===== config.mk =====
export PLATFORM = asap7
export DESIGN_NAME = seq_mac_tile_feeder_flat
export DESIGN_NICKNAME = d
export VERILOG_FILES = /design/src/rtl/seq_mac_tile_feeder_if.sv /design/src/rtl/seq_mac_tile_feeder.sv /design/src/flat_wrapper.sv
export SDC_FILE = /design/constraint.sdc
export NUM_CORES = 1
export LEC_CHECK = 0
export BUFFER_PORTS_ARGS = -buffer_cell BUFx2_ASAP7_75t_R
export CAP_MARGIN = 5
export CELL_PAD_IN_SITES_DETAIL_PLACEMENT = 1
export CELL_PAD_IN_SITES_GLOBAL_PLACEMENT = 2
export CORE_ASPECT_RATIO = 0.75
export CORE_MARGIN = 1.5
export CORE_UTILIZATION = 35
export CORNER = BC
export DETAILED_ROUTE_END_ITERATION = 12
export HOLD_SLACK_MARGIN = 15.0
export PLACE_DENSITY_LB_ADDON = 0.1
export SYNTH_ARGS = -nofsm -noshare
export SYNTH_HDL_FRONTEND = slang
export SYNTH_SLANG_ARGS = --single-unit

===== constraint.sdc =====
# times in ps, capacitances in fF
create_clock -name clk_i -period 1720 [get_ports clk_i]
set_input_delay 258 -clock clk_i [delete_from_list [all_inputs] [get_ports clk_i]]
set_output_delay 258 -clock clk_i [all_outputs]
set_load 10 [all_outputs]

===== src/rtl/seq_mac_tile_feeder_if.sv =====
// Bundles the feeder's command, operand-memory, MAC and writeback signals.
// The master modport is the feeder itself; slave is everything around it.
interface seq_mac_tile_feeder_if #(
  parameter int M         = 2,
  parameter int N         = 2,
  parameter int K         = 2,
  parameter int MAX_WIDTH = 16,
  parameter int P         = 2,
  parameter int ADDR_W    = 8,
  parameter int BSW       = $clog2(MAX_WIDTH/P)+1
);
  logic                                       cmd_valid_i;
  logic                                       cmd_ready_o;
  logic [ADDR_W-1:0]                          cmd_tiles_i;
  logic [ADDR_W-1:0]                          cmd_base_i;
  logic [BSW-1:0]                             cmd_bitsize_a_i;
  logic [BSW-1:0]                             cmd_bitsize_b_i;

  logic                                       mem_req_o;
  logic [ADDR_W-1:0]                          mem_addr_o;
  logic signed [M-1:0][K-1:0][MAX_WIDTH-1:0]  mem_a_i;
  logic signed [K-1:0][N-1:0][MAX_WIDTH-1:0]  mem_b_i;
  logic signed [M-1:0][N-1:0][31:0]           mem_c_i;

  logic [M-1:0][K-1:0][MAX_WIDTH-1:0]         mac_a_o;
  logic [K-1:0][N-1:0][MAX_WIDTH-1:0]         mac_b_o;
  logic [M-1:0][N-1:0][31:0]                  mac_c_o;
  logic [BSW-1:0]                             mac_bitsize_a_o;
  logic [BSW-1:0]                             mac_bitsize_b_o;
  logic                                       mac_valid_o;
  logic                                       mac_ready_i;

  logic [M-1:0][N-1:0][31:0]                  mac_d_i;
  logic                                       mac_valid_i;
  logic                                       mac_ready_o;

  logic                                       res_valid_o;
  logic                                       res_ready_i;
  logic [ADDR_W-1:0]                          res_addr_o;
  logic [M-1:0][N-1:0][31:0]                  res_d_o;

  logic                                       busy_o;
  logic                                       done_o;

  modport master (
    input  cmd_valid_i, cmd_tiles_i, cmd_base_i, cmd_bitsize_a_i, cmd_bitsize_b_i,
    output cmd_ready_o,
    output mem_req_o, mem_addr_o,
    input  mem_a_i, mem_b_i, mem_c_i,
    output mac_a_o, mac_b_o, mac_c_o, mac_bitsize_a_o, mac_bitsize_b_o, mac_valid_o,
    input  mac_ready_i,
    input  mac_d_i, mac_valid_i,
    output mac_ready_o,
    output res_valid_o, res_addr_o, res_d_o,
    input  res_ready_i,
    output busy_o, done_o
  );

  modport slave (
    output cmd_valid_i, cmd_tiles_i, cmd_base_i, cmd_bitsize_a_i, cmd_bitsize_b_i,
    input  cmd_ready_o,
    input  mem_req_o, mem_addr_o,
    output mem_a_i, mem_b_i, mem_c_i,
    input  mac_a_o, mac_b_o, mac_c_o, mac_bitsize_a_o, mac_bitsize_b_o, mac_valid_o,
    output mac_ready_i,
    output mac_d_i, mac_valid_i,
    input  mac_ready_o,
    input  res_valid_o, res_addr_o, res_d_o,
    output res_ready_i,
    input  busy_o, done_o
  );
endinterface


===== src/rtl/seq_mac_tile_feeder.sv =====
// Job sequencer: fetches operand tiles, issues them to the MAC one at a time,
// and forwards each MAC result with its tile address through a one-entry buffer.
module seq_mac_tile_feeder #(
  parameter int M         = 2,
  parameter int N         = 2,
  parameter int K         = 2,
  parameter int MAX_WIDTH = 16,
  parameter int P         = 2,
  parameter int ADDR_W    = 8,
  parameter int BSW       = $clog2(MAX_WIDTH/P)+1
) (
  input logic                   clk_i,
  input logic                   rst_i,
  seq_mac_tile_feeder_if.master bus
);

  typedef enum logic [2:0] {S_IDLE, S_FETCH, S_WAIT, S_ISSUE, S_DRAIN} state_t;

  localparam logic [ADDR_W:0] ONE = (ADDR_W+1)'(1);

  state_t state, state_n;

  logic [ADDR_W-1:0] tiles_q, base_q, issue_cnt, retire_cnt;
  logic [BSW-1:0]    bsa_q, bsb_q;

  logic [M-1:0][K-1:0][MAX_WIDTH-1:0] a_q;
  logic [K-1:0][N-1:0][MAX_WIDTH-1:0] b_q;
  logic [M-1:0][N-1:0][31:0]          c_q;

  logic                      res_valid_q;
  logic [ADDR_W-1:0]         res_addr_q;
  logic [M-1:0][N-1:0][31:0] res_d_q;
  logic                      done_q;

  logic cmd_ready, mem_req, mac_valid, busy;
  logic cmd_fire, issue_fire, res_load, res_take, mac_ready;
  logic [ADDR_W:0] issue_nxt;

  assign issue_nxt  = {1'b0, issue_cnt} + ONE;
  assign cmd_fire   = cmd_ready & bus.cmd_valid_i;
  assign issue_fire = mac_valid & bus.mac_ready_i;

  // Results seen while idle belong to no job: accept them and drop them.
  assign mac_ready = (state == S_IDLE) | ~res_valid_q | bus.res_ready_i;
  assign res_load  = bus.mac_valid_i & mac_ready & (state != S_IDLE);
  assign res_take  = res_valid_q & bus.res_ready_i;

  always_ff @(posedge clk_i or posedge rst_i) begin
    if (rst_i) state <= S_IDLE;
    else       state <= state_n;
  end

  always_comb begin
    state_n   = state;
    cmd_ready = 1'b0;
    mem_req   = 1'b0;
    mac_valid = 1'b0;
    busy      = 1'b1;
    case (state)
      S_IDLE: begin
        cmd_ready = 1'b1;
        busy      = 1'b0;
        if (bus.cmd_valid_i)
          state_n = (bus.cmd_tiles_i == '0) ? S_DRAIN : S_FETCH;
      end
      S_FETCH: begin
        mem_req = 1'b1;
        state_n = S_WAIT;
      end
      S_WAIT: state_n = S_ISSUE;
      S_ISSUE: begin
        mac_valid = 1'b1;
        if (bus.mac_ready_i)
          state_n = (issue_nxt < {1'b0, tiles_q}) ? S_FETCH : S_DRAIN;
      end
      S_DRAIN: begin
        if (retire_cnt == tiles_q) state_n = S_IDLE;
      end
      default: state_n = S_IDLE;
    endcase
  end

  always_ff @(posedge clk_i or posedge rst_i) begin
    if (rst_i) begin
      tiles_q    <= '0;
      base_q     <= '0;
      bsa_q      <= '0;
      bsb_q      <= '0;
      issue_cnt  <= '0;
      retire_cnt <= '0;
      a_q        <= '0;
      b_q        <= '0;
      c_q        <= '0;
      done_q     <= 1'b0;
    end else begin
      done_q <= (state == S_DRAIN) && (retire_cnt == tiles_q);
      if (cmd_fire) begin
        tiles_q    <= bus.cmd_tiles_i;
        base_q     <= bus.cmd_base_i;
        bsa_q      <= bus.cmd_bitsize_a_i;
        bsb_q      <= bus.cmd_bitsize_b_i;
        issue_cnt  <= '0;
        retire_cnt <= '0;
      end else begin
        if (issue_fire) issue_cnt  <= issue_nxt[ADDR_W-1:0];
        if (res_load)   retire_cnt <= retire_cnt + ADDR_W'(1);
      end
      // Memory read latency is one cycle, so WAIT is the capture cycle.
      if (state == S_WAIT) begin
        a_q <= bus.mem_a_i;
        b_q <= bus.mem_b_i;
        c_q <= bus.mem_c_i;
      end
    end
  end

  always_ff @(posedge clk_i or posedge rst_i) begin
    if (rst_i) begin
      res_valid_q <= 1'b0;
      res_addr_q  <= '0;
      res_d_q     <= '0;
    end else if (res_load) begin
      res_valid_q <= 1'b1;
      res_addr_q  <= base_q + retire_cnt;
      res_d_q     <= bus.mac_d_i;
    end else if (res_take) begin
      res_valid_q <= 1'b0;
    end
  end

  assign bus.cmd_ready_o     = cmd_ready;
  assign bus.mem_req_o       = mem_req;
  assign bus.mem_addr_o      = mem_req ? (base_q + issue_cnt) : '0;
  assign bus.mac_a_o         = a_q;
  assign bus.mac_b_o         = b_q;
  assign bus.mac_c_o         = c_q;
  assign bus.mac_bitsize_a_o = bsa_q;
  assign bus.mac_bitsize_b_o = bsb_q;
  assign bus.mac_valid_o     = mac_valid;
  assign bus.mac_ready_o     = mac_ready;
  assign bus.res_valid_o     = res_valid_q;
  assign bus.res_addr_o      = res_addr_q;
  assign bus.res_d_o         = res_d_q;
  assign bus.busy_o          = busy;
  assign bus.done_o          = done_q;

endmodule


===== src/flat_wrapper.sv =====
// flat-port wrapper written by rule: the top's interface ports become plain ports
module seq_mac_tile_feeder_flat 
#(
  parameter int M         = 2,
  parameter int N         = 2,
  parameter int K         = 2,
  parameter int MAX_WIDTH = 16,
  parameter int P         = 2,
  parameter int ADDR_W    = 8,
  parameter int BSW       = $clog2(MAX_WIDTH/P)+1
)
  (clk_i, rst_i, bus_cmd_valid_i, bus_cmd_tiles_i, bus_cmd_base_i, bus_cmd_bitsize_a_i, bus_cmd_bitsize_b_i, bus_cmd_ready_o, bus_mem_req_o, bus_mem_addr_o, bus_mem_a_i, bus_mem_b_i, bus_mem_c_i, bus_mac_a_o, bus_mac_b_o, bus_mac_c_o, bus_mac_bitsize_a_o, bus_mac_bitsize_b_o, bus_mac_valid_o, bus_mac_ready_i, bus_mac_d_i, bus_mac_valid_i, bus_mac_ready_o, bus_res_valid_o, bus_res_addr_o, bus_res_d_o, bus_res_ready_i, bus_busy_o, bus_done_o);
  seq_mac_tile_feeder_if #(.M(M), .N(N), .K(K), .MAX_WIDTH(MAX_WIDTH), .P(P), .ADDR_W(ADDR_W), .BSW(BSW)) bus_i ();
  input logic clk_i;
  input logic rst_i;
  input wire logic [$bits(bus_i.cmd_valid_i)-1:0] bus_cmd_valid_i;
  input wire logic [$bits(bus_i.cmd_tiles_i)-1:0] bus_cmd_tiles_i;
  input wire logic [$bits(bus_i.cmd_base_i)-1:0] bus_cmd_base_i;
  input wire logic [$bits(bus_i.cmd_bitsize_a_i)-1:0] bus_cmd_bitsize_a_i;
  input wire logic [$bits(bus_i.cmd_bitsize_b_i)-1:0] bus_cmd_bitsize_b_i;
  output wire logic [$bits(bus_i.cmd_ready_o)-1:0] bus_cmd_ready_o;
  output wire logic [$bits(bus_i.mem_req_o)-1:0] bus_mem_req_o;
  output wire logic [$bits(bus_i.mem_addr_o)-1:0] bus_mem_addr_o;
  input wire logic [$bits(bus_i.mem_a_i)-1:0] bus_mem_a_i;
  input wire logic [$bits(bus_i.mem_b_i)-1:0] bus_mem_b_i;
  input wire logic [$bits(bus_i.mem_c_i)-1:0] bus_mem_c_i;
  output wire logic [$bits(bus_i.mac_a_o)-1:0] bus_mac_a_o;
  output wire logic [$bits(bus_i.mac_b_o)-1:0] bus_mac_b_o;
  output wire logic [$bits(bus_i.mac_c_o)-1:0] bus_mac_c_o;
  output wire logic [$bits(bus_i.mac_bitsize_a_o)-1:0] bus_mac_bitsize_a_o;
  output wire logic [$bits(bus_i.mac_bitsize_b_o)-1:0] bus_mac_bitsize_b_o;
  output wire logic [$bits(bus_i.mac_valid_o)-1:0] bus_mac_valid_o;
  input wire logic [$bits(bus_i.mac_ready_i)-1:0] bus_mac_ready_i;
  input wire logic [$bits(bus_i.mac_d_i)-1:0] bus_mac_d_i;
  input wire logic [$bits(bus_i.mac_valid_i)-1:0] bus_mac_valid_i;
  output wire logic [$bits(bus_i.mac_ready_o)-1:0] bus_mac_ready_o;
  output wire logic [$bits(bus_i.res_valid_o)-1:0] bus_res_valid_o;
  output wire logic [$bits(bus_i.res_addr_o)-1:0] bus_res_addr_o;
  output wire logic [$bits(bus_i.res_d_o)-1:0] bus_res_d_o;
  input wire logic [$bits(bus_i.res_ready_i)-1:0] bus_res_ready_i;
  output wire logic [$bits(bus_i.busy_o)-1:0] bus_busy_o;
  output wire logic [$bits(bus_i.done_o)-1:0] bus_done_o;
  assign bus_i.cmd_valid_i = bus_cmd_valid_i;
  assign bus_i.cmd_tiles_i = bus_cmd_tiles_i;
  assign bus_i.cmd_base_i = bus_cmd_base_i;
  assign bus_i.cmd_bitsize_a_i = bus_cmd_bitsize_a_i;
  assign bus_i.cmd_bitsize_b_i = bus_cmd_bitsize_b_i;
  assign bus_cmd_ready_o = bus_i.cmd_ready_o;
  assign bus_mem_req_o = bus_i.mem_req_o;
  assign bus_mem_addr_o = bus_i.mem_addr_o;
  assign bus_i.mem_a_i = bus_mem_a_i;
  assign bus_i.mem_b_i = bus_mem_b_i;
  assign bus_i.mem_c_i = bus_mem_c_i;
  assign bus_mac_a_o = bus_i.mac_a_o;
  assign bus_mac_b_o = bus_i.mac_b_o;
  assign bus_mac_c_o = bus_i.mac_c_o;
  assign bus_mac_bitsize_a_o = bus_i.mac_bitsize_a_o;
  assign bus_mac_bitsize_b_o = bus_i.mac_bitsize_b_o;
  assign bus_mac_valid_o = bus_i.mac_valid_o;
  assign bus_i.mac_ready_i = bus_mac_ready_i;
  assign bus_i.mac_d_i = bus_mac_d_i;
  assign bus_i.mac_valid_i = bus_mac_valid_i;
  assign bus_mac_ready_o = bus_i.mac_ready_o;
  assign bus_res_valid_o = bus_i.res_valid_o;
  assign bus_res_addr_o = bus_i.res_addr_o;
  assign bus_res_d_o = bus_i.res_d_o;
  assign bus_i.res_ready_i = bus_res_ready_i;
  assign bus_busy_o = bus_i.busy_o;
  assign bus_done_o = bus_i.done_o;
  seq_mac_tile_feeder #(.M(M), .N(N), .K(K), .MAX_WIDTH(MAX_WIDTH), .P(P), .ADDR_W(ADDR_W), .BSW(BSW)) u_core (.clk_i(clk_i), .rst_i(rst_i), .bus(bus_i));
endmodule

Word level (Yosys, flattened, before mapping)
Cells that the tools add are included.
Widths: inputs -> output; s select.
- add/sub/neg operators: 4
- multipliers: 0
- div/mod/pow operators: 0
- order comparisons: 1
- equal/unequal tests: 8
- shift-type cells: 0
- muxes and demuxes: 17
- bitwise operators: 8
- reductions and logical operators: 8
- operator list (cell ; number):
    $mux 8 ; 5
    $add 8x8->8 ; 2
    $mux 3 ; 5
    $pmux 3 s5 ; 1
    $add 8x1->9 const B ; 1
    $lt 9x8->1 ; 1
    $add 8x1->8 const B ; 1
    $eq 8x8->1 ; 1
    $logic_not 8->1 ; 1
    $eq 3x2->1 const B ; 2
    $mux 1 ; 6
    $reduce_bool 2->1 ; 3
    $and 1x1->1 ; 5
    $ne 2x2->1 const B ; 2
    $eq 3x1->1 const B ; 1
    $eq 3x3->1 const B ; 1
    $logic_not 3->1 ; 1
    $reduce_and 3->1 ; 1
    $reduce_bool 3->1 ; 1
    $ne 2x1->1 const B ; 1
    $or 1x1->1 ; 2
    $logic_and 1x1->1 ; 1
    $not 1->1 ; 1
- register bits after elaboration: 437
- latch bits: 0
- bits in writable memories: 0
- ROM bits: 0
- input bits: 414
- output and inout port bits: 415
- word-level logic and storage cells: 72
- memories: 0

Depth between registers and ports, before layout
Gate-level depths: netlist (run 1).
- depth in word-level cells: 7
- mapped depth: 14
- gate-level depth less buffers: 13

Worst setup path before layout (run 1)
OpenSTA, ideal clock, no wires.
- kind: input port to output port
- start: input port bus_res_ready_i
- end: output port bus_mac_ready_o
- data arrival time: 300.4 ps
- required time: 1462.0 ps
- setup slack: 1161.6 ps
- stages on the path: 1
- path buffers: 0
- cell sequence: OR3x1
- longest elaborated chain between the ends: 1
- ends and longest elaborated chain (what ; line ; source):
    from (decl) ; flat_wrapper.sv:40 ; input wire logic [$bits(bus_i.res_ready_i)-1:0] bus_res_ready_i;
    $or 1x1->1 ; seq_mac_tile_feeder.sv:44 ; assign mac_ready = (state == S_IDLE) | ~res_valid_q | bus.res_ready_i;
    to (decl) ; flat_wrapper.sv:36 ; output wire logic [$bits(bus_i.mac_ready_o)-1:0] bus_mac_ready_o;
No other way between the ends.

Worst setup path in the final report (run 1)
- start: register u_core.issue_cnt[0]
- end: output port bus_mem_addr_o[6]
- longest elaborated chain between the ends: 2
- ends and longest elaborated chain (what ; line ; source):
    from (decl) ; seq_mac_tile_feeder.sv:23 ; logic [ADDR_W-1:0] tiles_q, base_q, issue_cnt, retire_cnt;
    from (signal assigned) ; seq_mac_tile_feeder.sv:105 ; if (issue_fire) issue_cnt <= issue_nxt[ADDR_W-1:0];
    $add 8x8->8 ; seq_mac_tile_feeder.sv:133 ; assign bus.mem_addr_o = mem_req ? (base_q + issue_cnt) : '0;
    $mux 8 ; seq_mac_tile_feeder.sv:133 ;
    to (decl) ; flat_wrapper.sv:23 ; output wire logic [$bits(bus_i.mem_addr_o)-1:0] bus_mem_addr_o;
No other way between the ends.

==> results of run 1 <==
-- worst max path at each step --
stage	start	endpoint	slack (ps)	cells past startpoint
floorplan	rst_i	u_core.base_q[0]	622	1
global placement	u_core.issue_cnt[0]	bus_mem_addr_o[6]	1141	13
detailed placement	u_core.issue_cnt[0]	bus_mem_addr_o[6]	1144	13
CTS	u_core.issue_cnt[0]	bus_mem_addr_o[6]	1059	13
global route	u_core.issue_cnt[0]	bus_mem_addr_o[6]	1049	13
finish	u_core.issue_cnt[0]	bus_mem_addr_o[6]	1068	13
-- worst min-delay path, stage by stage, from the launching register on --
cell	delay, ps
DFFASRHQNx1	42
NAND2x1	7
OA21x2	12
-- sequential cells by signal, indices dropped and copies added, names as in the netlist --
signal and count:
u_core.base_q 8, u_core.bus.done_o 1, u_core.bus.mac_a_o 64, u_core.bus.mac_b_o 64, u_core.bus.mac_bitsize_a_o 4, u_core.bus.mac_bitsize_b_o 4
u_core.bus.mac_c_o 128, u_core.bus.res_addr_o 8, u_core.bus.res_d_o 128, u_core.bus.res_valid_o 1, u_core.issue_cnt 8, u_core.retire_cnt 8
u_core.state 3, u_core.tiles_q 8
-- stage by stage --
stage | hold slack (ps) | instance area (um^2) | std cells | total power, mW | setup slack [ps]
global placement | 47.7 | 370 | 3370 | 2.46 | 1141
CTS | 48.4 | 381 | 3414 | 2.78 | 1059
floorplan | 43.5 | 310 | 2411 | 2.16 | 622
global route | 49.0 | 381 | 3414 | 2.85 | 1049
finish | 48.2 | 381 | 3414 | 2.77 | 1068
detailed placement | 47.7 | 370 | 3370 | 2.47 | 1144
-- area by class of cell --
type / instances / area, um^2
clock inverter: 4 / 0.569
clock buffer: 40 / 10.0
fill: 5548 / 435
tie: 437 / 19.1
inverter: 435 / 19.1
tap: 228 / 6.65
sequential: 437 / 166
multi-input combinational: 994 / 98.1
timing repair buffer: 839 / 61.7
-- power groups by stage --
stage / combinational [mW] / clock (mW) / sequential, mW
2_1_floorplan: 1.33 / 0 / 0.827
3_3_place_gp: 1.63 / 0 / 0.830
3_5_place_dp: 1.64 / 0 / 0.833
4_1_cts: 1.65 / 0.308 / 0.824
5_1_grt: 1.70 / 0.318 / 0.835
6_report: 1.64 / 0.303 / 0.822
-- cells by family (layout without fill, tap and decap cells) --
kind of cell,Yosys count,in the layout,synth area share
AND/OR/NAND/NOR,477,477,0.145
XOR/XNOR,29,29,0.0160
AO/OA/AOI/OAI,472,472,0.166
adder cells (fa/ha/maj),16,16,0.00948
buffers and inverters,543,1318,0.0929
flip-flops,437,437,0.570
other,1,437,0.000151
-- routing by layer --
metal  wire [um]  GRT usage
M2          2970      0.203
M3          4080      0.201
M4          1350     0.0717
M5          1040     0.0649
M6             0          0
M7             0          0
-- placed cells by master, fill, tap and decap left out, types with 2 or more instances in the layout --
cell	count
DFFASRHQNx1	437
MAJx2	7
FAx1	9
BUFx2	832
INVx1	434
BUFx3	4
BUFx16f	22
OA22x2	2
AND3x1	8
BUFx8	10
OAI21x1	7
AOI221x1	2
AO21x1	32
OR5x1	2
INVx3	2
AO32x1	3
OA21x2	418
NOR2x1	13
AOI21x1	2
OA211x2	3
OR4x1	6
XNOR2x2	19
TIEHIx1	437
NAND2x1	406
INVx4	2
AND4x1	3
XOR2x2	10
AND2x2	15
BUFx6f	7
BUFx12	4
OR3x1	7
OR2x2	10
==> run_results.csv, run 1 <==
group,metric,value,unit
clock_network,cts_inserted_buffers,24,
placed_design,dp_hpwl,7.55,mm
worst_setup_path,crit_chain,"OR2x2, FAx1, INVx1, MAJx2, MAJx2, INVx1, FAx1, INVx1, FAx1, XOR2x2, XNOR2x2, AND2x2, BUFx2",
clock_network,cts-resized-gates,0,
logic_synthesis,async_flop_share,1.00,
worst_setup_path,max_stage_delay,62,ps
logic_synthesis,yosys.area.top_type,"DFFASRHQNx1",
worst_setup_path,critical_path.max_fanout,9,
layout,final_core_util,0.467,
worst_hold_path,whs_endpoint,"u_core.bus.mac_c_o[59]",
clock_network,cts_max_level,1,
status,status,"finished with violations",
timing,maxSlewHeadroom,-0.171,
worst_setup_path,path_buf_inv,4,
timing,worstMarginPinSlew,375,ps
timing,fin_skew,10.7,ps
job,timing.max_cap.violations,0,
worst_hold_path,hold_path_depth,2,
logic_synthesis,synth_area,291,um^2
global_route,grt_max_degree,151,
floorplanning,core-area,816,um^2
worst_setup_path,crit_type,"register to primary output",
pwr,seqPwrFrac,0.297,
worst_setup_path,worstReg2RegEnd,"u_core.bus.mac_c_o[33]",
logic_synthesis,syn_inst,1975,
worst_hold_path,hp-start,"u_core.bus.mac_c_o[59]",
global_route,grt_overflow,0,
global_route,grt_pass1_vias,20800,
clock_network,ctsHoldBuffers,0,
layout,drive_gt1_frac,0.431,
status,violations,"max-slew violations",
pwr,p_sw_frac,0.487,
clock_network,cts_tree,"done",
timing,setup_viol,0,
worst_setup_path,required,1462,ps
clock_network,cts_buffer_depth,3,
layout,fin_nets,3591,
pwr,netSwitchingPower,1.35,mW
logic_synthesis,yosysUniqueCellTypes,35,
clock_network,cts_sinks,437,
clock_network,clkLatencyLatePin,77,ps
logic_synthesis,netlist_top_cells_area,"DFFASRHQNx1, OA21x2, NAND2x1, INVx1, BUFx2",
logic_synthesis,synth_flop_cell,"DFFASRHQNx1",
layout,diodes,0,
timing,rsz0062_at_grt,"no",
placed_design,gp_congestion,0.571,
routing,drc,0,
timing,slew_viol_final,89,
logic_synthesis,ys_warn_count,1,
floorplanning,pin_count,829,
placed_design,io_buffers,828,
routing,detail_route.vias_per_cell,6.34,
worst_setup_path,end_kind,"primary output",
timing,hold_viol_final,0,
routing,drt_iter0_drc,371,
clock_network,cts_setup_buffers,0,
pwr,pwr-share-comb,0.594,
floorplanning,die_h,28.0,um
logic_synthesis,yosysTopAreaCellShare,0.570,
routing,first_pass_iters,4,
routing,drtAntennaViolNets,0,
worst_setup_path,ff2ff_setup_slack,1128,ps
floorplanning,die_w,36.3,um
worst_setup_path,ff2ff_path_depth,7,
clock_network,path_clk_slew,14,ps
routing,wl_per_cell,2.77,um
timing,fin_crit,652,ps
global_route,grt_pass1_wl,13.5,mm
worst_setup_path,critPathTopFamily,"adder cells",
logic_synthesis,synth-seq-cells,437,
logic_synthesis,yosysMostFrequentCell,"DFFASRHQNx1",
logic_synthesis,seq_area_frac_synth,0.570,
logic_synthesis,syn-mean-instance-area,0.147,um^2
timing,setup_tns,0,ps
routing,num_vias,21600,
worst_setup_path,r2r_start,"u_core.state[0]",
timing,fmax,1.53,GHz
pwr,peakVddDrop,0.00165,V
pwr,intPower,1.42,mW
worst_setup_path,cp_slowest_cell,"DFFASRHQNx1",
routing,totalWireLength,9.45,mm
pwr,powerDensity,7270,mW/mm^2
floorplanning,start_util,0.356,
floorplanning,num_rows,91,
logic_synthesis,synth_common_cells,"DFFASRHQNx1, INVx1, OA21x2",
worst_setup_path,critical_path_arrival,394,ps
floorplanning,dieArea,0.00101,mm^2
global_route,grt_use_total,0.108,
pwr,pwr-share-clk,0.109,
clock_network,cts_root_buf,"BUFx8",
pwr,p_leak,185,nW
worst_hold_path,hp-class,"register to register",
timing,min_period_over_period,0.379,
layout,areaGrowthSynthToFinish,31.1,%
worst_setup_path,worstSetupStartpointType,"register",
No activity file was read; power rests on OpenSTA's default activity.
==> inputs of run 2 (changes only) <==
--- a/config.mk
+++ b/config.mk
@@ -11,7 +11,7 @@
 export CELL_PAD_IN_SITES_GLOBAL_PLACEMENT = 2
 export CORE_ASPECT_RATIO = 0.75
 export CORE_MARGIN = 1.5
-export CORE_UTILIZATION = 35
+export CORE_UTILIZATION = 32
 export CORNER = BC
 export DETAILED_ROUTE_END_ITERATION = 12
 export HOLD_SLACK_MARGIN = 15.0
==> constraint.sdc (replaced) <==
# times in ps, capacitances in fF
create_clock -name clk_i -period 610 [get_ports clk_i]
set_input_delay 91.5 -clock clk_i [delete_from_list [all_inputs] [get_ports clk_i]]
set_output_delay 91.5 -clock clk_i [all_outputs]
set_load 10 [all_outputs]
==> run 2 against run 1 <==
  * The flow now finishes without violations
  * Register-to-register slack got worse by 950 ps
  * Non-clock buffer count increased by 8
  * Die area is 8.5% higher
  * Hold slack worse by 26 ps
  * First-iteration DRC count grew 15%
  * Global-route usage fell by 0.71 points
  * Critical endpoint unchanged
==> run_results.csv, run 2 (synthesized netlist as in run 1, its figures left out) <==
group,metric,value,unit
clock_network,cts_root_buf,"BUFx8",
floorplanning,start_util,0.322,
status,status,"finished, final reports clean",
clock_network,cts_tree,"done",
clock_network,path_clk_slew,14,ps
global_route,grt_overflow,0,
global_route,grt_pass1_vias,20800,
worst_setup_path,worstReg2RegEnd,"u_core.bus.res_d_o[7]",
timing,slew_viol_final,0,
clock_network,cts_max_level,1,
worst_setup_path,required,519,ps
clock_network,cts_setup_buffers,0,
floorplanning,dieArea,0.00110,mm^2
floorplanning,core-area,901,um^2
timing,maxSlewHeadroom,0.0653,
clock_network,cts_inserted_buffers,25,
pwr,powerDensity,20300,mW/mm^2
floorplanning,pin_count,829,
worst_setup_path,ff2ff_setup_slack,180,ps
layout,diodes,0,
timing,hold_viol_final,0,
pwr,p_leak,186,nW
worst_setup_path,endpoint,"bus_mem_addr_o[6]",
layout,drive_gt1_frac,0.432,
global_route,grt_max_degree,115,
worst_setup_path,crit_start,"u_core.issue_cnt[0]",
worst_setup_path,critical_path_arrival,399,ps
layout,fin_nets,3600,
job,timing.max_cap.violations,0,
timing,setup_tns,0,ps
routing,dr_wl_m3,4.03,mm
floorplanning,num_rows,96,
worst_setup_path,critical_path.max_fanout,9,
routing,drt-m2-wl,3.19,mm
placed_design,io_buffers,828,
layout,most-common-layout-cells,"BUFx2, DFFASRHQNx1, TIEHIx1, INVx1, OA21x2",
placed_design,dp.cells,3389,
floorplanning,die_w,37.8,um
worst_setup_path,r2r_start,"u_core.state[1]",
routing,first_pass_iters,4,
placed_design,gp_congestion,0.580,
clock_network,cts_buffer_depth,3,
layout,stdcell_count,3432,
timing,fin_crit,491,ps
timing,fin_skew,7.97,ps
layout,layout.cells.most_common,"BUFx2",
clock_network,cts-resized-gates,0,
global_route,grt_use_total,0.101,
worst_setup_path,ff2ff_path_depth,5,
pwr,total_power,7.75,mW
timing,holdWs,22.2,ps
clock_network,ctsHoldBuffers,0,
routing,num_vias,21900,
routing,detail_route.vias_per_cell,6.37,
routing,totalWireLength,9.59,mm
routing,drt_iter0_drc,426,
floorplanning,die_h,29.1,um
worst_hold_path,hp-class,"input port to asynchronous set/reset pin",
placed_design,dp_hpwl,7.64,mm
pwr,peakVddDrop,0.00445,V
routing,wl_per_cell,2.79,um
timing,rsz0062_at_grt,"no",
clock_network,cts_sinks,437,
routing,route.m4.wl,1.20,mm
routing,drtAntennaViolNets,0,
global_route,grt_pass1_wl,13.7,mm
routing,drc,0,
worst_setup_path,crit_type,"register to primary output",
timing,setup_viol,0,
clock_network,clkLatencyLatePin,75,ps
worst_setup_path,end_kind,"primary output",
timing,fmax,2.04,GHz
timing,min_period_over_period,0.804,
layout,fillCellCount,5880,
timing,worstMarginPinSlew,299,ps
layout,areaGrowthSynthToFinish,31.4,%
worst_setup_path,worstSetupStartpointType,"register",
run 2: cell count changes in the layout (fill, tap and decap cells not counted):
cell,change
INVx6,+1
BUFx2,+1
BUFx8,-2
BUFx12,-2
BUFx16f,+2
CKINVDCx10,+1
BUFx3,+3
INVx4,-1
BUFx6f,+3
CKINVDCx8,-1
run 2: worst max-delay path, stage by stage (launching register included):
cell and delay, ps:
DFFASRHQNx1 62, OR2x2 27, FAx1 25, INVx1 12
MAJx2 22, MAJx2 19, INVx1 9, FAx1 19
INVx1 15, FAx1 17, XOR2x2 30, XNOR2x2 25
AND2x2 14, BUFx2 24
run 2: metrics by stage:
stage / area [um^2] / utilization / setup WS [ps]
after detailed placement: 371 / 0.412 / 199
final: 382 / 0.424 / 119
after CTS: 381 / 0.423 / 113
after global placement: 371 / 0.412 / 198
after global routing: 382 / 0.424 / 104
after floorplan: 310 / - / 101
run 2: worst min path at each step:
| stage | endpoint | slack [ps] | depth (start not counted) |
|---|---|---|---|
| after global routing | u_core.bus.res_d_o[38] | 19 | 2 |
| after CTS | u_core.bus.res_d_o[44] | 22 | 2 |
| after floorplan | u_core.tiles_q[3] | 43 | 1 |
| after detailed placement | u_core.bus.res_d_o[123] | 48 | 2 |
| after global placement | u_core.bus.mac_c_o[35] | 48 | 2 |
| final | u_core.bus.res_d_o[38] | 22 | 2 |
run 2: where the power goes:
part	switching (mW)	internal [mW]
Combinational	2.99	1.62
Clock	0.390	0.428
Sequential	0.422	1.90
run 2: layout make-up:
type,count,area (um^2),area share
Clock inverter,4,0.583,0.00153
Sequential cell,437,166,0.434
Clock buffer,37,9.29,0.0243
Tap cell,241,7.03,0.0184
Timing Repair Buffer,847,63.1,0.165
Inverter,435,19.1,0.0500
Tie cell,437,19.1,0.0500
Multi-Input combinational cell,994,98.1,0.257
run 2: routing by layer:
metal  global-route usage  share of wire
M7                      0              0
M6                      0        0.00021
M5                 0.0677           0.12
M4                 0.0604           0.13
M3                  0.183           0.42
M2                  0.195           0.33
==> inputs of run 3 (changes only) <==
--- a/config.mk
+++ b/config.mk
@@ -5,13 +5,14 @@
 export SDC_FILE = /design/constraint.sdc
 export NUM_CORES = 1
 export LEC_CHECK = 0
+export ABC_AREA = 1
 export BUFFER_PORTS_ARGS = -buffer_cell BUFx2_ASAP7_75t_R
 export CAP_MARGIN = 5
 export CELL_PAD_IN_SITES_DETAIL_PLACEMENT = 1
 export CELL_PAD_IN_SITES_GLOBAL_PLACEMENT = 2
 export CORE_ASPECT_RATIO = 0.75
 export CORE_MARGIN = 1.5
-export CORE_UTILIZATION = 32
+export CORE_UTILIZATION = 29
 export CORNER = BC
 export DETAILED_ROUTE_END_ITERATION = 12
 export HOLD_SLACK_MARGIN = 15.0
==> constraint.sdc (replaced) <==
# times in ps, capacitances in fF
create_clock -name clk_i -period 440 [get_ports clk_i]
set_input_delay 66 -clock clk_i [delete_from_list [all_inputs] [get_ports clk_i]]
set_output_delay 66 -clock clk_i [all_outputs]
set_load 10 [all_outputs]
==> run 3 against run 2 <==
  * Worst setup slack worse by 100 ps
  * Register-to-register slack worse by 62 ps
  * Critical path depth is 1 lower
  * Critical endpoint is now bus_mem_addr_o[7]
  * Clock power is 44% higher
  * Clock skew is 0.36 ps lower
  * Largest power group unchanged
  * Total power is 33% higher
  * Global-route usage is 0.20 points higher
  * Non-clock buffer count is 565 higher
  * Sequential power is 23% higher
  * Sequential cell count stayed put
  * Cell area is 10% higher
  * Largest cell class unchanged
  * Combinational power is 36% higher
==> run_results.csv, run 3 <==
group,metric,value,unit
routing,drc,0,
routing,drt_iter0_drc,528,
worst_setup_path,critPathTopFamily,"compound AO/OA/AOI/OAI gates",
logic_synthesis,yosysMostFrequentCell,"INVx1",
worst_hold_path,hp-class,"input port to register",
placed_design,dp_hpwl,8.01,mm
timing,fin_crit,422,ps
placed_design,post-place-ws,84.5,ps
layout,diodes,0,
clock_network,cts_max_level,1,
routing,totalWireLength,10.7,mm
logic_synthesis,syn_inst,2039,
clock_network,cts_tree,"done",
routing,wl_per_cell,2.64,um
pwr,peakVddDrop,0.00679,V
logic_synthesis,yosysUniqueCellTypes,34,
placed_design,gp_congestion,0.577,
timing,fmax,2.37,GHz
floorplanning,dieArea,0.00120,mm^2
clock_network,cts_sinks,437,
worst_setup_path,end_kind,"primary output",
timing,setup_viol,0,
logic_synthesis,yosys.area.top_type,"DFFASRHQNx1",
clock_network,cts_buffer_depth,3,
logic_synthesis,synth_flop_cell,"DFFASRHQNx1",
routing,num_vias,25800,
timing,hold_viol_final,0,
worst_setup_path,worstSetupStartpointType,"register",
logic_synthesis,yosysTopAreaCellShare,0.574,
logic_synthesis,synth_common_cells,"INVx1, DFFASRHQNx1, AO21x1",
worst_setup_path,required,374,ps
floorplanning,start_util,0.294,
pwr,powerDensity,24400,mW/mm^2
routing,detail_route.vias_per_cell,6.35,
clock_network,path_clk_slew,13,ps
layout,stdcell_count,4056,
timing,min_period_over_period,0.960,
timing,fin_skew,7.61,ps
timing,setup_tns,0,ps
global_route,grt_use_total,0.103,
routing,dr_wl_m3,5.03,mm
logic_synthesis,synth_area,289,um^2
floorplanning,num_rows,100,
timing,finalWorstSetupSlack,17.7,ps
worst_setup_path,cp_slowest_cell,"DFFASRHQNx1",
global_route,grt_max_degree,164,
timing,worstMarginPinSlew,285,ps
floorplanning,die_w,39.4,um
logic_synthesis,seq_area_frac_synth,0.574,
layout,most-common-layout-cells,"BUFx2, INVx1, DFFASRHQNx1, TIEHIx1, AO21x1",
floorplanning,pin_count,829,
clock_network,cts_root_buf,"BUFx8",
logic_synthesis,syn-mean-instance-area,0.142,um^2
floorplanning,die_h,30.3,um
routing,first_pass_iters,4,
clock_network,cts_inserted_buffers,25,
routing,route.m4.wl,1.14,mm
worst_setup_path,path_buf_inv,3,
worst_setup_path,critical_path_arrival,356,ps
timing,maxSlewHeadroom,0.109,
logic_synthesis,synth-seq-cells,437,
routing,drtAntennaViolNets,0,
layout,regArea,166,um^2
layout,drive_gt1_frac,0.398,
logic_synthesis,netlist_top_cells_area,"DFFASRHQNx1, AO21x1, AND3x1, INVx1, NOR2x1",
placed_design,io_buffers,828,
layout,areaGrowthSynthToFinish,45.7,%
pwr,total_power,10.3,mW
worst_setup_path,crit_chain,"BUFx4f, OR2x4, FAx1, AO22x1, OA22x2, FAx1, BUFx3, OA21x2, OA21x2, OAI21x1, AOI21x1, BUFx2",
worst_setup_path,critical_path.max_fanout,8,
global_route,grt_pass1_wl,15.5,mm
worst_setup_path,crit_type,"register to primary output",
floorplanning,core-area,983,um^2
layout,fin_nets,4210,
worst_setup_path,max_stage_delay,41,ps
timing,rsz0062_at_grt,"no",
status,status,"finished, final reports clean",
timing,slew_viol_final,0,
clock_network,clkLatencyLatePin,74,ps
placed_design,dp.cells,3459,
layout,multi_input_area,93.4,um^2
timing,holdWs,19.5,ps
global_route,grt_pass1_vias,24600,
logic_synthesis,ys_warn_count,1,
routing,drt-m2-wl,3.73,mm
layout,fillCellCount,6746,
logic_synthesis,async_flop_share,1.00,
routing,routed.top_layer,"M6",
layout,layout.cells.most_common,"BUFx2",
pwr,p_leak,192,nW
job,timing.max_cap.violations,0,
global_route,grt_overflow,0,
[run 3: path summary, 6_finish.rpt]
check | from | to | slack, ps | cells past startpoint
hold reg to reg | u_core.bus.res_addr_o[0] | u_core.bus.res_addr_o[0] | 39 | 1
min in group asynchronous | rst_i | u_core.bus.res_d_o[85] | 24 | 3
setup reg to reg | u_core.state[2] | u_core.bus.res_d_o[126] | 118 | 6
max in group asynchronous | rst_i | u_core.bus.mac_c_o[102] | 262 | 4
hold / removal | bus_mem_a_i[53] | u_core.bus.mac_a_o[53] | 19 | 3
setup / recovery | u_core.issue_cnt[0] | bus_mem_addr_o[7] | 18 | 12
[run 3: kinds of logic after synthesis]
logic type / Yosys count / share of synthesized area
buffers and inverters: 587 / 0.103
and+or+nand+nor: 521 / 0.161
AOI/OAI and AO/OA: 468 / 0.147
DFF: 437 / 0.574
xor gates and xnor gates: 16 / 0.00889
adders and majority gates: 9 / 0.00636
other: 1 / 0.000151
[run 3: through the flow]
stage          cell area [um^2]   util
5_1_grt                     421  0.428
3_3_place_gp                370  0.376
2_1_floorplan               308      -
4_1_cts                     420  0.428
6_report                    421  0.428
3_5_place_dp                370  0.376
[run 3: layout make-up]
cell class / instances / share of cell area
clock buffers: 35 / 0.0222
repair buffers: 1412 / 0.248
tie cells: 437 / 0.0454
clock inverters: 10 / 0.00308
well taps: 251 / 0.0174
inverters: 460 / 0.0484
flip-flops and latches: 437 / 0.394
multi-input cells: 1014 / 0.222
[run 3: power by group]
| group | leakage [nW] | switching (mW) | internal (mW) | total, mW |
|---|---|---|---|---|
| logic | 132 | 4.34 | 1.92 | 6.26 |
| registers | 49.7 | 0.368 | 2.48 | 2.85 |
| clock network | 9.95 | 0.566 | 0.613 | 1.18 |
| total | 192 | 5.28 | 5.01 | 10.3 |
[run 3: per-layer routing]
layer	up-vias	track usage
M1	9390	-
M2	14100	0.211
M3	1606	0.209
M4	624	0.0475
M5	4	0.0403
M6	0	0
M7	-	0
[run 3: worst register-to-register path: cells and delay by family (launching register included)]
kind / cells / stage delay [ps]
AO/OA/AOI/OAI: 1 / 15
AND/OR/NAND/NOR: 3 / 161
flip-flops: 1 / 56
buffers and inverters: 2 / 75
[run 3: timing repair]
action                                  in CTS  in global routing
endpoints found under the setup margin       2                  2
gates resized for setup                      2                  1
pin swaps                                    1                  1
hold buffers                               547                  3
endpoints found under the hold margin      411                  3
setup buffers                                0                  2
